File: config.mk
export PLATFORM = asap7
export DESIGN_NAME = mem_bus_arbiter
export DESIGN_NICKNAME = d
export VERILOG_FILES = /design/src/rtl/mem_bus_arbiter.sv
export SDC_FILE = /design/constraint.sdc
export NUM_CORES = 1
export LEC_CHECK = 0
export ABC_CLOCK_PERIOD_IN_PS = 440
export BUFFER_PORTS_ARGS = -buffer_cell BUFx2_ASAP7_75t_R
export CORE_AREA = 1 1 15.2 15.4
export CORNER = BC
export CTS_CLUSTER_SIZE = 40
export DETAILED_ROUTE_END_ITERATION = 8
export DIE_AREA = 0 0 16.2 16.4
export MAX_ROUTING_LAYER = M5
export PLACE_DENSITY = 0.57
export SYNTH_ARGS = -nofsm -noshare
export SYNTH_HDL_FRONTEND = slang
export SYNTH_SLANG_ARGS = --single-unit
File: constraint.sdc
# times in ps, capacitances in fF
create_clock -name clk -period 440 [get_ports clk]
set_clock_uncertainty 10 [all_clocks]
set_input_delay 0 -clock clk [delete_from_list [all_inputs] [get_ports clk]]
set_output_delay 0 -clock clk [all_outputs]
set_load 1 [all_outputs]
File: src/rtl/mem_bus_arbiter.sv
// Arbitrates one memory port between instruction fetch (if_*) and load/store (d_*), one transaction at a time.
// Define ARB_RR_EN for round-robin arbitration; otherwise data has priority with a fetch starvation guard.
module mem_bus_arbiter #(
  parameter int ADDR_W       = 19,
  parameter int DATA_W       = 19,
  parameter int MEM_LAT      = 1,
  parameter int STARVE_LIMIT = 4
) (
  input  logic              clk,
  input  logic              rst_n,
  input  logic              if_req,
  input  logic [ADDR_W-1:0] if_addr,
  output logic              if_gnt,
  output logic              if_rvalid,
  output logic [DATA_W-1:0] if_rdata,
  input  logic              d_req,
  input  logic              d_we,
  input  logic [ADDR_W-1:0] d_addr,
  input  logic [DATA_W-1:0] d_wdata,
  output logic              d_gnt,
  output logic              d_done,
  output logic [DATA_W-1:0] d_rdata,
  output logic [ADDR_W-1:0] mem_address,
  output logic              mem_read,
  output logic              mem_write,
  output logic [DATA_W-1:0] mem_wdata,
  input  logic [DATA_W-1:0] mem_rdata,
  output logic              busy
);

  typedef enum logic [1:0] {IDLE, ISSUE, WAIT, RESP} state_t;

  localparam int LAT_W = (MEM_LAT > 1) ? $clog2(MEM_LAT) : 1;

  state_t             state_reg;
  logic               sel_d_reg;
  logic               we_reg;
  logic [LAT_W-1:0]   lat_cnt_reg;
  logic               any_req;
  logic               grant_d;

  assign any_req = if_req | d_req;

`ifdef ARB_RR_EN
  // High when data should win the next tie; data is favoured first out of reset.
  logic rr_prio_d_reg;

  assign grant_d = d_req & (~if_req | rr_prio_d_reg);

  always_ff @(posedge clk or negedge rst_n) begin
    if (!rst_n) begin
      rr_prio_d_reg <= 1'b1;
    end else if (state_reg == IDLE && any_req) begin
      rr_prio_d_reg <= ~grant_d;
    end
  end
`else
  localparam int STARVE_W = $clog2(STARVE_LIMIT + 1);

  logic [STARVE_W-1:0] starve_cnt_reg;
  logic                starved;

  assign starved = (starve_cnt_reg >= STARVE_W'(STARVE_LIMIT));
  assign grant_d = d_req & ~(if_req & starved);

  // Counts data wins taken while fetch was waiting; saturates at the limit.
  always_ff @(posedge clk or negedge rst_n) begin
    if (!rst_n) begin
      starve_cnt_reg <= '0;
    end else if (state_reg == IDLE) begin
      if (!if_req || !grant_d) begin
        starve_cnt_reg <= '0;
      end else if (!starved) begin
        starve_cnt_reg <= starve_cnt_reg + STARVE_W'(1);
      end
    end
  end
`endif

  always_ff @(posedge clk or negedge rst_n) begin
    if (!rst_n) begin
      state_reg   <= IDLE;
      sel_d_reg   <= 1'b0;
      we_reg      <= 1'b0;
      lat_cnt_reg <= '0;
      if_gnt      <= 1'b0;
      if_rvalid   <= 1'b0;
      if_rdata    <= '0;
      d_gnt       <= 1'b0;
      d_done      <= 1'b0;
      d_rdata     <= '0;
      mem_address <= '0;
      mem_read    <= 1'b0;
      mem_write   <= 1'b0;
      mem_wdata   <= '0;
      busy        <= 1'b0;
    end else begin
      if_gnt    <= 1'b0;
      d_gnt     <= 1'b0;
      if_rvalid <= 1'b0;
      d_done    <= 1'b0;
      case (state_reg)
        IDLE: begin
          if (any_req) begin
            state_reg   <= ISSUE;
            busy        <= 1'b1;
            sel_d_reg   <= grant_d;
            we_reg      <= grant_d & d_we;
            if_gnt      <= ~grant_d;
            d_gnt       <= grant_d;
            mem_address <= grant_d ? d_addr : if_addr;
            mem_read    <= ~(grant_d & d_we);
            mem_write   <= grant_d & d_we;
            mem_wdata   <= (grant_d & d_we) ? d_wdata : '0;
          end
        end
        ISSUE: begin
          mem_address <= '0;
          mem_read    <= 1'b0;
          mem_write   <= 1'b0;
          mem_wdata   <= '0;
          lat_cnt_reg <= LAT_W'(MEM_LAT - 1);
          if (we_reg) begin
            state_reg <= RESP;
            d_done    <= 1'b1;
          end else begin
            state_reg <= WAIT;
          end
        end
        WAIT: begin
          // Read data is valid exactly MEM_LAT cycles after the strobe cycle.
          if (lat_cnt_reg == '0) begin
            state_reg <= RESP;
            if (sel_d_reg) begin
              d_rdata <= mem_rdata;
              d_done  <= 1'b1;
            end else begin
              if_rdata  <= mem_rdata;
              if_rvalid <= 1'b1;
            end
          end else begin
            lat_cnt_reg <= lat_cnt_reg - LAT_W'(1);
          end
        end
        RESP: begin
          state_reg <= IDLE;
          busy      <= 1'b0;
        end
        default: begin
          state_reg <= IDLE;
          busy      <= 1'b0;
        end
      endcase
    end
  end

endmodule

---- After elaboration in Yosys (flattened, before gate mapping) ----
Cells that the tools add are included.
operators by class
  reductions and logical operators ........ 14
  $lt $le $gt $ge ......................... 1
  mux-type cells .......................... 31
  add/sub/neg operators ................... 2
  equality and inequality tests ........... 6
  bitwise logic cells ..................... 9
operators by type and width
  operator               number
  $mux W19               4
  $pmux W19 S2           2
  $mux W1                15
  $pmux W1 S2            5
  $reduce_and A2 Y1      5
  $pmux W2 S4            1
  $mux W3                2
  $reduce_and A3 Y1      2
  $reduce_bool A2 Y1     3
  $not A1 Y1             5
  $eq A2 B2 Y1 const B   2
  $mux W2                2
  $ne A2 B2 Y1 const B   2
  $add A3 B1 Y3 const B  1
  $and A1 B1 Y1          3
  $ge A3 B3 Y1 const B   1
  $eq A2 B1 Y1 const B   1
  $logic_not A1 Y1       2
  $logic_not A2 Y1       1
  $ne A2 B1 Y1 const B   1
  $logic_or A1 B1 Y1     1
  $or A1 B1 Y1           1
  $sub A1 B1 Y1 const B  1
storage, ports and cells
  bits in registers ....................... 91
  input bits .............................. 81
  logic and storage cells ................. 79
  output and inout bits ................... 83

---- Longest topological paths before layout ----
Gate-level depths: netlist (run 1).
  depth in word-level cells ............... 8
  depth in mapped cells ................... 5
  gate-level depth less buffers ........... 3

---- Worst setup path after synthesis (run 1) ----
No wires, ideal clock.
  path type ............................... register -> register
  start ................................... register state_reg[1]
  end ..................................... register mem_address[0]
  setup time .............................. 14.9 ps
  path slack .............................. 280.3 ps
  buffers on the path ..................... 2
  cell stages (with the launch flop) ...... 6
  arrival time ............................ 134.8 ps
  data required time ...................... 415.1 ps
  clock period less this slack ............ 159.7 ps
  path through ............................ DFFASRHQNx1 > BUFx3 > AND2x4 > AND3x4 > BUFx3 > AO221x1
on the way
  longest elaborated chain between the ends .. 3
  elaborated cells between the ends (all ways) .. 6
ends and longest elaborated chain
  element                                                              RTL line  text
  start, declared                                                      35        state_t state_reg;
  start signal, assigned                                               82        state_reg <= IDLE;
  start signal, assigned                                               105       state_reg <= ISSUE;
  start signal, assigned                                               124       state_reg <= RESP;
  $eq A2 B1 Y1 / $logic_not A2 Y1 (equally long branches)              102       case (state_reg)
  $reduce_bool A2 Y1 (no line) / $ne A2 B2 Y1 (equally long branches)  -
  $reduce_and A2 Y1 (no line)                                          -
  end signal, assigned                                                 111       mem_address <= grant_d ? d_addr : if_addr;
  end, declared                                                        23        output logic [ADDR_W-1:0] mem_address,
Parallel ways exist; a longest one is shown, timed or not.
A chain may end at the register's enable or synchronous reset.

---- Final worst setup path (run 1) ----
  start ................................... register state_reg[1]
  end ..................................... register mem_address[16]
Same word-level chain as after synthesis.

==> run_results.csv, run 1 <==
group,metric,value,unit
power,p_sw_frac,0.362,
clock_tree,cts.sinks,90,
route,drc_errors,0,
timing,maxSlewHeadroom,0.390,
timing,grt_setup_unrepaired,"false",
cells_and_area,mostFrequentLayoutCells,"BUFx2 (470), INVx1 (93), DFFASRHQNx1 (90), TIEHIx1 (90), AO21x1 (24)",
logic_synthesis,ys_seq_elements,90,
grt,grt_pass1_vias,5268,
floorplanning,start_util,0.293,
worst_setup_path,crit_type,"flop to flop",
logic_synthesis,syn_inst,383,
floorplanning,io_pins,164,
worst_setup_path,crit_chain,"BUFx3, INVx2, AO21x1, AO221x1, BUFx2, BUFx2, BUFx2",
route,wire_per_inst,1.77,µm
logic_synthesis,synth_adder_area_share,0,
logic_synthesis,yosysUniqueCellTypes,28,
logic_synthesis,synth_comb_area_leader,"compound AO/OA/AOI/OAI gates",
clock_tree,cts_resized,0,
power,pwr-share-comb,0.539,
grt,grtUsageTotal,0.0963,
clock_tree,holdBufCountCts,146,
timing,worst_pin_slew,195,ps
power,p_clk_frac,0.125,
clock_tree,clockBufferDepth,2,
worst_setup_path,cpMostUsedCell,"BUFx2",
cells_and_area,drive_above_1_share,0.596,
cells_and_area,final_common_cell,"BUFx2",
logic_synthesis,syn_area,59.3,µm²
cells_and_area,nFillCells,971,
logic_synthesis,synthArstFlopShare,1.00,
power,power_frac_seq,0.336,
logic_synthesis,ys_seq_area_frac,0.575,
route,num_vias,6103,
timing,slew_violations,0,
worst_setup_path,arrival,347,ps
clock_tree,htreeDepth,3,
timing,fin_crit_sh,0.728,
floorplanning,rows,53,
route,first_pass_iters,4,
logic_synthesis,yosys_warnings,1,
route,ant_nets,0,
cells_and_area,layout.nets,1004,
cells_and_area,final_cell_area,100,µm²
worst_setup_path,slowest_stage,"AO21x1",
power,ir_drop,5210,µV
clock_tree,cts_tree,"built",
cells_and_area,antenna-diode-count,0,
worst_setup_path,worstPathRequired,467,ps
route,viasPerCell,5.90,
clock_tree,clkSlewWorstSetupHoldPaths,22,ps
timing,holdWs,2.51,ps
route,m4RoutedLength,160,µm
cells_and_area,area_growth,68.5,%
power,total_power,1480,µW
timing,timing.fmax,3120,MHz
power,p_switching,534,µW
job,cap_violations,0,
floorplanning,core,202,µm²
place,gp_congestion,0.587,
route,drtIter0Drc,106,
floorplanning,die_h,16.4,µm
clock_tree,root_buffer,"BUFx4",
clock_tree,cts_setup_buffers,0,
route,wl_m2,622,µm
clock_tree,numCtsBuffers,9,
grt,grt_pass1_wl,2500,µm
route,wl_m3,925,µm
grt,grt_overflow_total,0,
grt,grt_start_max_net_pins,58,
place,port-buffer-count,163,
logic_synthesis,synthXorXnorAreaFrac,0.00270,
route,wirelength,1830,µm
floorplanning,dieArea,266,µm²
timing,fin_setup_tns,0,ps
logic_synthesis,synth_area_per_cell,0.155,µm²
place,dp.final_hpwl,1070,µm
logic_synthesis,synth_compound_area_frac,0.211,
status,status,"finished, final reports clean",
power,cellLeakagePower,0.0468,µW
worst_setup_path,crit_fanout,40,
timing,setup_viol,0,
min_path,hold_class,"input pin to flop",
worst_setup_path,cp-start-kind,"flop",
floorplanning,die_w,16.2,µm
logic_synthesis,synth-simple-area-share,0.0939,
power,power.density,14800,nW/µm²
logic_synthesis,synth_flop_cell,"DFFASRHQNx1",
timing,min_period,320,ps
route,highest-signal-layer,"M5",
place,placed_area,75.9,µm²
power,internal_power,943,µW
clock_tree,insertion_delay,49,ps
worst_setup_path,end_kind,"flop",
timing,final_hold_viol_count,0,
worst_setup_path,cpPeakStageDelay,88,ps
metrics by stage:
stage | utilization | std cells | setup slack [ps]
after CTS | 0.436 | 874 | 147
after floorplan | - | 472 | 280
after detailed placement | 0.375 | 712 | 163
after global routing | 0.494 | 1034 | 110
final | 0.494 | 1034 | 120
after global placement | 0.375 | 712 | 164
power by group through the flow:
stage	clock, µW	sequential [µW]	combinational, µW
floorplan	0	494	455
global placement	0	505	603
detailed placement	0	506	608
CTS	187	497	699
global route	196	503	833
finish	184	496	796
synthesized netlist by cell type (3+ instances only):
cell type / number / area [µm²]
NAND2x1: 4 / 0.350
OR4x1: 19 / 1.94
AO21x1: 24 / 2.10
AO32x1: 4 / 0.467
OA211x2: 19 / 2.22
AND3x1: 5 / 0.437
OA21x2: 20 / 2.04
AO221x1: 20 / 2.92
BUFx6f: 3 / 0.437
BUFx2: 25 / 1.82
INVx1: 93 / 4.07
DFFASRHQNx1: 90 / 34.1
AND4x1: 20 / 2.04
BUFx3: 5 / 0.437
AO32x2: 16 / 2.10
cell families after synthesis:
| kind of cell | after synthesis |
|---|---|
| other | 1 |
| buffers and inverters | 128 |
| and+or+nand+nor | 55 |
| xor gates and xnor gates | 1 |
| AOI/OAI and AO/OA | 108 |
| DFF | 90 |
worst max-delay path, delay by kind of cell, from the launching register on:
family	cells	cell delay [ps]
AOI/OAI and AO/OA	2	128
buffers and inverters	5	108
DFF	1	41
final timing paths:
kind | slack, ps | cells past startpoint | to | startpoint
min in group asynchronous | 6 | 5 | d_rdata[2] | rst_n
setup / recovery | 120 | 7 | mem_address[16] | state_reg[1]
max in group asynchronous | 330 | 6 | if_rdata[15] | rst_n
hold / removal | 3 | 6 | mem_wdata[1] | d_wdata[1]
hold reg to reg | 30 | 1 | if_rdata[10] | if_rdata[10]
setup reg to reg | 120 | 7 | mem_address[16] | state_reg[1]
final cells by class:
| cell class | count | area, µm² | share of cell area |
|---|---|---|---|
| clock buffers | 10 | 0.991 | 0.00991 |
| clock inverters | 6 | 0.816 | 0.00816 |
| inverters | 94 | 4.13 | 0.0413 |
| multi-input cells | 164 | 18.2 | 0.182 |
| flip-flops and latches | 90 | 34.1 | 0.341 |
| well taps | 106 | 3.09 | 0.0309 |
| tie cells | 90 | 3.94 | 0.0394 |
| repair buffers | 474 | 34.7 | 0.347 |
metal layers:
layer / global-route usage / vias up
M7: - / -
M6: - / 0
M5: 0.0425 / 0
M4: 0.0210 / 116
M3: 0.147 / 427
M2: 0.154 / 3250
M1: - / 2310
(Power assumes the default switching activity.)
==> run 2: changes to the inputs <==
ABC_CLOCK_PERIOD_IN_PS = 270   (was 440)
PLACE_DENSITY = 0.59   (was 0.57)
clock period = 270 ps   (was 440 ps; I/O delays follow)
==> run 2 against run 1 <==
Net effect: clock-buffer cell count is the same; die area is the same; cell area is essentially flat; total power grew 63%; worst setup slack lost 89 ps; global-route usage is essentially flat; highest routed layer unchanged.
==> run_results.csv, run 2 (synthesis gave the netlist of run 1 again) <==
group,metric,value,unit
status,status,"finished, final reports clean",
power,power.density,24100,nW/µm²
power,internal_power,1540,µW
timing,slew_violations,0,
worst_setup_path,worstPathRequired,297,ps
clock_tree,root_buffer,"BUFx4",
place,post-place-ws,67.1,ps
worst_setup_path,cp-startpoint,"state_reg[1]",
floorplanning,start_util,0.293,
worst_setup_path,r2r_slack,31,ps
cells_and_area,area_growth,68.5,%
power,power_frac_seq,0.332,
route,num_vias,6043,
grt,busiest_layer,"M3",
timing,timing.fmax,4190,MHz
timing,final_hold_viol_count,0,
clock_tree,cts_resized,0,
clock_tree,htreeDepth,3,
power,cellLeakagePower,0.0469,µW
worst_setup_path,cp-start-kind,"flop",
cells_and_area,drive_above_1_share,0.595,
worst_setup_path,cpPeakStageDelay,51,ps
cells_and_area,layout.nets,1003,
floorplanning,dieArea,266,µm²
cells_and_area,final_common_cell,"BUFx2",
grt,grt_pass1_wl,2500,µm
worst_setup_path,crit_fanout,40,
timing,fin_setup_tns,0,ps
cells_and_area,antenna-diode-count,0,
power,ir_drop,7430,µV
clock_tree,clockBufferDepth,2,
worst_setup_path,reg2reg_depth,7,
timing,maxSlewHeadroom,0.644,
place,dp.final_hpwl,1060,µm
worst_setup_path,crit_chain,"INVx2, AO21x1, BUFx3, AO221x1, BUFx2, BUFx2, BUFx2",
floorplanning,io_pins,164,
route,drc_errors,0,
clock_tree,cts_tree,"built",
floorplanning,die_w,16.2,µm
timing,grt_setup_unrepaired,"false",
timing,min_period,239,ps
cells_and_area,mostFrequentLayoutCells,"BUFx2 (466), INVx1 (93), DFFASRHQNx1 (90), TIEHIx1 (90), AO21x1 (24)",
route,wirelength,1820,µm
route,wire_per_inst,1.76,µm
floorplanning,core,202,µm²
place,port-buffer-count,163,
grt,grt_start_max_net_pins,78,
worst_setup_path,end_kind,"flop",
timing,worst_pin_slew,114,ps
place,gp_congestion,0.566,
route,ant_nets,0,
grt,use_m4,0.0198,
clock_tree,clkSlewWorstSetupHoldPaths,22,ps
power,pwr-share-comb,0.547,
power,p_switching,872,µW
power,p_sw_frac,0.362,
grt,grt_use_m3,0.152,
min_path,hold_class,"input pin to flop",
worst_setup_path,cpMostUsedCell,"BUFx2",
grt,grtUsageTotal,0.0961,
clock_tree,insertion_delay,49,ps
worst_setup_path,crit_type,"flop to flop",
worst_setup_path,arrival,265,ps
timing,setup_viol,0,
power,p_clk_frac,0.122,
timing,fin_crit_sh,0.885,
worst_setup_path,r2r-start,"state_reg[1]",
worst_setup_path,r2r-end,"mem_address[15]",
grt,grt_use_m2,0.148,
grt,grt_overflow_total,0,
route,viasPerCell,5.85,
floorplanning,die_h,16.4,µm
route,drtIter0Drc,84,
worst_setup_path,slowest_stage,"DFFASRHQNx1",
grt,grt_pass1_vias,5304,
worst_setup_path,crit_path_end,"mem_address[15]",
route,first_pass_iters,4,
clock_tree,cts.sinks,90,
floorplanning,rows,53,
clock_tree,numCtsBuffers,9,
timing,worst_slack,31.2,ps
cells_and_area,utilization,0.494,
job,cap_violations,0,
-- run 2: cell types whose count changed in the layout (fill, tap and decap cells not counted), sizes merged --
| cell | before | now |
|---|---|---|
| BUF | 484 | 483 |
-- run 2: worst min-delay path by stage --
stage / start / end / slack (ps) / depth (start not counted)
after floorplan: rst_n / busy / -27 / 0
after global placement: rst_n / d_rdata[15] / -6 / 1
after detailed placement: rst_n / d_rdata[15] / -5 / 1
after CTS: mem_rdata[12] / if_rdata[12] / -39 / 3
after global routing: mem_rdata[17] / d_rdata[17] / -0.4 / 5
final: mem_rdata[17] / d_rdata[17] / 0.7 / 5
-- run 2: repair_timing --
action | CTS | global route
setup buffers | 0 | 0
hold endpoints to repair | 176 | 79
hold buffers | 148 | 154
-- run 2: area by class of cell --
class	count	area [µm²]
timing repair buffer	473	34.7
tap	106	3.09
multi-input combinational	164	18.2
clock inverter	6	0.802
sequential	90	34.1
inverter	94	4.13
fill	985	102
tie	90	3.94
clock buffer	10	0.991
-- run 2: stage by stage --
step                      std cells  hold WS (ps)  power [µW]  instance area [µm²]
after global routing           1033        -0.445        2500                  100
after detailed placement        715         -5.37        1830                 76.2
after floorplan                 472         -26.9        1550                 63.2
after global placement          715         -5.80        1820                 76.2
after CTS                       879         -38.9        2260                 88.7
final                          1033         0.702        2410                  100
-- run 2: layer usage --
| layer | up-vias | share of wire | routed length, µm |
|---|---|---|---|
| M7 | - | 0 | 0 |
| M5 | 0 | 0.063 | 114 |
| M3 | 397 | 0.52 | 949 |
| M2 | 3220 | 0.33 | 605 |
| M6 | 0 | 0 | 0 |
| M4 | 118 | 0.081 | 147 |
| M1 | 2308 | - | - |
-- run 2: critical path: cells and delay by family (launching register included) --
kind	cells	cell delay [ps]
buffers and inverters	5	101
DFF	1	51
AOI/OAI and AO/OA	2	49
-- run 2: power by group through the flow --
stage                     Sequential (µW)  Combinational, µW  Clock (µW)
final                                 800               1320         293
after global routing                  810               1380         314
after CTS                             800               1160         299
after detailed placement              814               1010           0
after global placement                814               1000           0
after floorplan                       805                742           0
